`src/rtl/modport_counter.sv`:
```
// ---------------------------------------------------------------------------
// modport_counter
//
// Purpose:
//   WIDTH-bit synchronous up/down counter with enable, parallel load, a
//   terminal-count flag and a compare (match) flag. The visible count is
//   masked to zero combinationally while reset is high, so the count reads
//   zero at every edge where reset is sampled high, including the very first.
//
// Update priority on each rising clk edge (highest first):
//   reset -> clear, load -> d, en & !dir -> +1, en & dir -> -1, else hold.
//   Arithmetic is modulo 2^WIDTH.
//
// Ports:
//   clk    in   1      sole clock, rising edge
//   reset  in   1      synchronous, active-high reset
//   en     in   1      count enable
//   dir    in   1      count direction: 0 = up, 1 = down
//   load   in   1      parallel-load strobe
//   d      in   WIDTH  parallel-load value
//   c      out  WIDTH  current count (0 while reset is high)
//   tc     out  1      terminal count: all-ones counting up, zero counting down
//   match  out  1      c == MATCH
// ---------------------------------------------------------------------------
module modport_counter #(
    parameter int WIDTH = 3,
    parameter int MATCH = 5
) (
    input  logic             clk,
    input  logic             reset,
    input  logic             en,
    input  logic             dir,
    input  logic             load,
    input  logic [WIDTH-1:0] d,
    output logic [WIDTH-1:0] c,
    output logic             tc,
    output logic             match
);

    localparam logic [WIDTH-1:0] MATCH_V = WIDTH'(MATCH);
    localparam logic [WIDTH-1:0] MAX_V   = {WIDTH{1'b1}};
    localparam logic [WIDTH-1:0] ONE_V   = WIDTH'(1);

    logic [WIDTH-1:0] cnt_q;
    logic [WIDTH-1:0] cnt_d;

    // Next-state for the non-reset cases; reset is handled in the register.
    always_comb begin
        cnt_d = cnt_q;
        if (load) begin
            cnt_d = d;
        end else if (en) begin
            if (dir) begin
                cnt_d = cnt_q - ONE_V;
            end else begin
                cnt_d = cnt_q + ONE_V;
            end
        end
    end

    always_ff @(posedge clk) begin
        if (reset) begin
            cnt_q <= '0;
        end else begin
            cnt_q <= cnt_d;
        end
    end

    // The mask hides the undefined pre-reset register value and makes the
    // count read zero in the same cycle reset is raised.
    always_comb begin
        c = reset ? '0 : cnt_q;
    end

    // tc needs an explicit reset gate: counting down, c == 0 during reset
    // would otherwise raise it. match needs none, since c is already 0 in
    // reset, which yields 1 exactly when MATCH is 0.
    always_comb begin
        tc    = 1'b0;
        match = (c == MATCH_V);
        if (!reset) begin
            tc = dir ? (c == '0) : (c == MAX_V);
        end
    end

endmodule

```
`config.mk`:
```
export PLATFORM = ihp-sg13g2
export DESIGN_NAME = modport_counter
export DESIGN_NICKNAME = d
export VERILOG_FILES = /design/src/rtl/modport_counter.sv
export SDC_FILE = /design/constraint.sdc
export NUM_CORES = 1
export LEC_CHECK = 0
export BUFFER_PORTS_ARGS = -buffer_cell sg13g2_buf_4
export CAP_MARGIN = 10
export CORE_AREA = 25 25 88 91
export CTS_BUF_LIST = sg13g2_buf_2 sg13g2_buf_4 sg13g2_buf_8
export CTS_CLUSTER_SIZE = 4
export DETAILED_ROUTE_END_ITERATION = 6
export DIE_AREA = 0 0 113 116
export PLACE_DENSITY = 0.3
export SKIP_LAST_GASP = 1
export SYNTH_ARGS = -nofsm -noshare
export SYNTH_HDL_FRONTEND = slang
export SYNTH_SLANG_ARGS = --single-unit
```
`constraint.sdc`:
```
create_clock -name clk -period 2.1 [get_ports clk]
set_clock_uncertainty 0.15 [all_clocks]
set_input_delay 0.42 -clock clk [delete_from_list [all_inputs] [get_ports clk]]
set_output_delay 0.42 -clock clk [all_outputs]
set_load 0.05 [all_outputs]
```
==> impl_metrics.json <==
{
  "status": "completed",
  "antenna_found_initial": 0,
  "drt_drc_violations_left": 0,
  "synth_area_um2": 446,
  "clockBufferDepth": 2,
  "yosysUniqueCellTypes": 14,
  "fin_ws_ns": 0.660,
  "hp-class": "flop to flop",
  "pre_cts_ws_ns": 0.659,
  "synthTopCellsByCount": "nor2_1, inv_1, a21oi_1, dfrbpq_1",
  "start_kind": "input pin",
  "cp.required_ns": 1.53,
  "period_minus_slack_ns": 1.44,
  "drt_first_pass_iters": 3,
  "yosysWarnings": 1,
  "vias": 244,
  "grt_pass1_vias": 262,
  "rr_worst_depth": 4,
  "worstReg2RegEnd": "cnt_q[2]",
  "syn2layout_area_growth_pct": 49.6,
  "start_util": 0.111,
  "largest_register_ffs": 3,
  "nets": 61,
  "finalCritPeriodShare": 0.686,
  "fin_util": 0.167,
  "cts_resized": 0,
  "rsz0062_at_grt": "false",
  "power_leakage_nw": 207,
  "synth-seq-cells": 3,
  "place.gp.congestion": 0.482,
  "cts.sinks": 3,
  "synth_top_area_share": 0.329,
  "maxSlewHeadroom": 0.952,
  "drv_cap": 0,
  "hp-start": "cnt_q[2]",
  "dieArea_um2": 13100,
  "ant_nets": 0,
  "yosysMostFrequentCell": "nor2_1",
  "reg2reg_from": "cnt_q[0]",
  "crit_path_end_kind": "primary output",
  "grt_max_degree": 8,
  "postCtsSetupBuffers": 0,
  "hold_viol": 0,
  "avgRoutedWirePerCell_um": 22.4,
  "fillers": 318,
  "portBuffers": 12,
  "path_class": "input pin to primary output",
  "register_area_um2": 147,
  "path_max_fanout": 3,
  "ys_top_cells_by_area": "dfrbpq_1, nor2_1, nor3_2",
  "cp.arrival_ns": 0.87,
  "grt_pass1_wl_mm": 1.68,
  "nWellTaps": 0,
  "timing.fmax_mhz": 694,
  "cts_tree": "done",
  "fin_tns_setup_ns": 0,
  "ctsHoldBuffers": 0,
  "vdd_drop_max_v": 0.00112,
  "core_area_um2": 4010,
  "reg.largest.list": "cnt_q (3)",
  "drtIter0Drc": 14,
  "top_register": "cnt_q",
  "avgSynthCellArea_um2": 13.1,
  "tightest_slew_ns": 0.121,
  "rrSetupSlack_ns": 1.19,
  "grt.total_usage": 0.0137,
  "htree_levels": 1,
  "power_density_nw_per_um2": 262,
  "hold_depth": 3,
  "drive_gt1_frac": 0.365,
  "num_io_pins": 13,
  "synth_top_cell_by_area": "dfrbpq_1",
  "cts.clk_slew.worst_paths_ns": 0.03,
  "finalMaxSlewViolations": 0,
  "synth-seq-area-share": 0.329,
  "power_mw": 0.175,
  "drt_wl_total_mm": 1.16,
  "cts_buffers": 3,
  "finalSetupViolCount": 0,
  "rows": 17,
  "overflow": 0,
  "multiInputGateArea_um2": 270,
  "ys.flop_type": "dfrbpq_1",
  "clk_latency_ns": 0.14,
  "die_height_um": 116,
  "dieWidth_um": 113,
  "antennaDiodeCount": 0,
  "whs_endpoint": "cnt_q[2]",
  "drv_fanout": 0,
  "cts_root_buffer": "buf_2",
  "netlist_instances": 34,
  "vias_per_cell": 4.69
}
-- final cells by class --
| cell class | count | area share |
|---|---|---|
| Inverter | 4 | 0.0326 |
| Sequential cell | 3 | 0.220 |
| Clock inverter | 1 | 0.00815 |
| Tie cell | 3 | 0.0326 |
| Clock buffer | 3 | 0.0408 |
| Timing Repair Buffer | 12 | 0.261 |
| Multi-Input combinational cell | 26 | 0.405 |
-- cell families (layout without fill, tap and decap cells) --
| family | after synthesis | in the layout | share of synthesized area |
|---|---|---|---|
| XOR/XNOR | 3 | 3 | 0.0976 |
| AO/OA/AOI/OAI | 6 | 6 | 0.130 |
| flip-flops | 3 | 3 | 0.329 |
| AND/OR/NAND/NOR | 17 | 17 | 0.378 |
| other | 1 | 3 | 0.0163 |
| buffers and inverters | 4 | 20 | 0.0488 |
-- critical path, cell delays in order --
cell,delay (ns)
buf_4,0.07
nor2b_2,0.11
a22oi_1,0.06
nor2_1,0.07
buf_4,0.14
-- layer usage --
metal | track usage | up-vias | wire, µm
Metal1 | - | 146 | -
Metal2 | 0.0397 | 98 | 683
Metal3 | 0.0174 | 0 | 479
Metal4 | 0 | 0 | 0
Metal5 | 0 | - | 0
-- power breakdown --
group | total [mW] | switching [mW] | internal [mW]
registers | 0.0853 | 0.00282 | 0.0825
logic | 0.0425 | 0.0219 | 0.0206
clock network | 0.0474 | 0.0179 | 0.0292
total | 0.175 | 0.0426 | 0.132
-- stage by stage --
step / hold slack [ns] / area [µm²] / instances
6_report: 0.284 / 668 / 52
5_1_grt: 0.290 / 668 / 52
2_1_floorplan: 0.237 / 461 / 36
3_5_place_dp: 0.292 / 635 / 48
3_3_place_gp: 0.297 / 635 / 48
4_1_cts: 0.296 / 668 / 52
-- worst max-delay path by stage --
stage          start    end  cells after the start
2_1_floorplan  reset  match                      2
4_1_cts          dir     tc                      5
3_5_place_dp     dir     tc                      5
6_report         dir     tc                      5
3_3_place_gp     dir     tc                      5
5_1_grt          dir     tc                      5
-- cell usage in the layout (no fill, tap or decap) --
cell,synthesis,routed
a21oi_1,3,3
a22oi_1,2,2
and2_1,1,1
and3_1,2,2
buf_2,0,3
buf_4,0,12
dfrbpq_1,3,3
inv_1,4,5
nor2_1,8,8
nor2b_1,2,2
nor2b_2,2,2
nor3_2,2,2
o21ai_1,1,1
tiehi,1,3
xnor2_1,2,2
xor2_1,1,1
No activity file was read; power rests on OpenSTA's default activity.
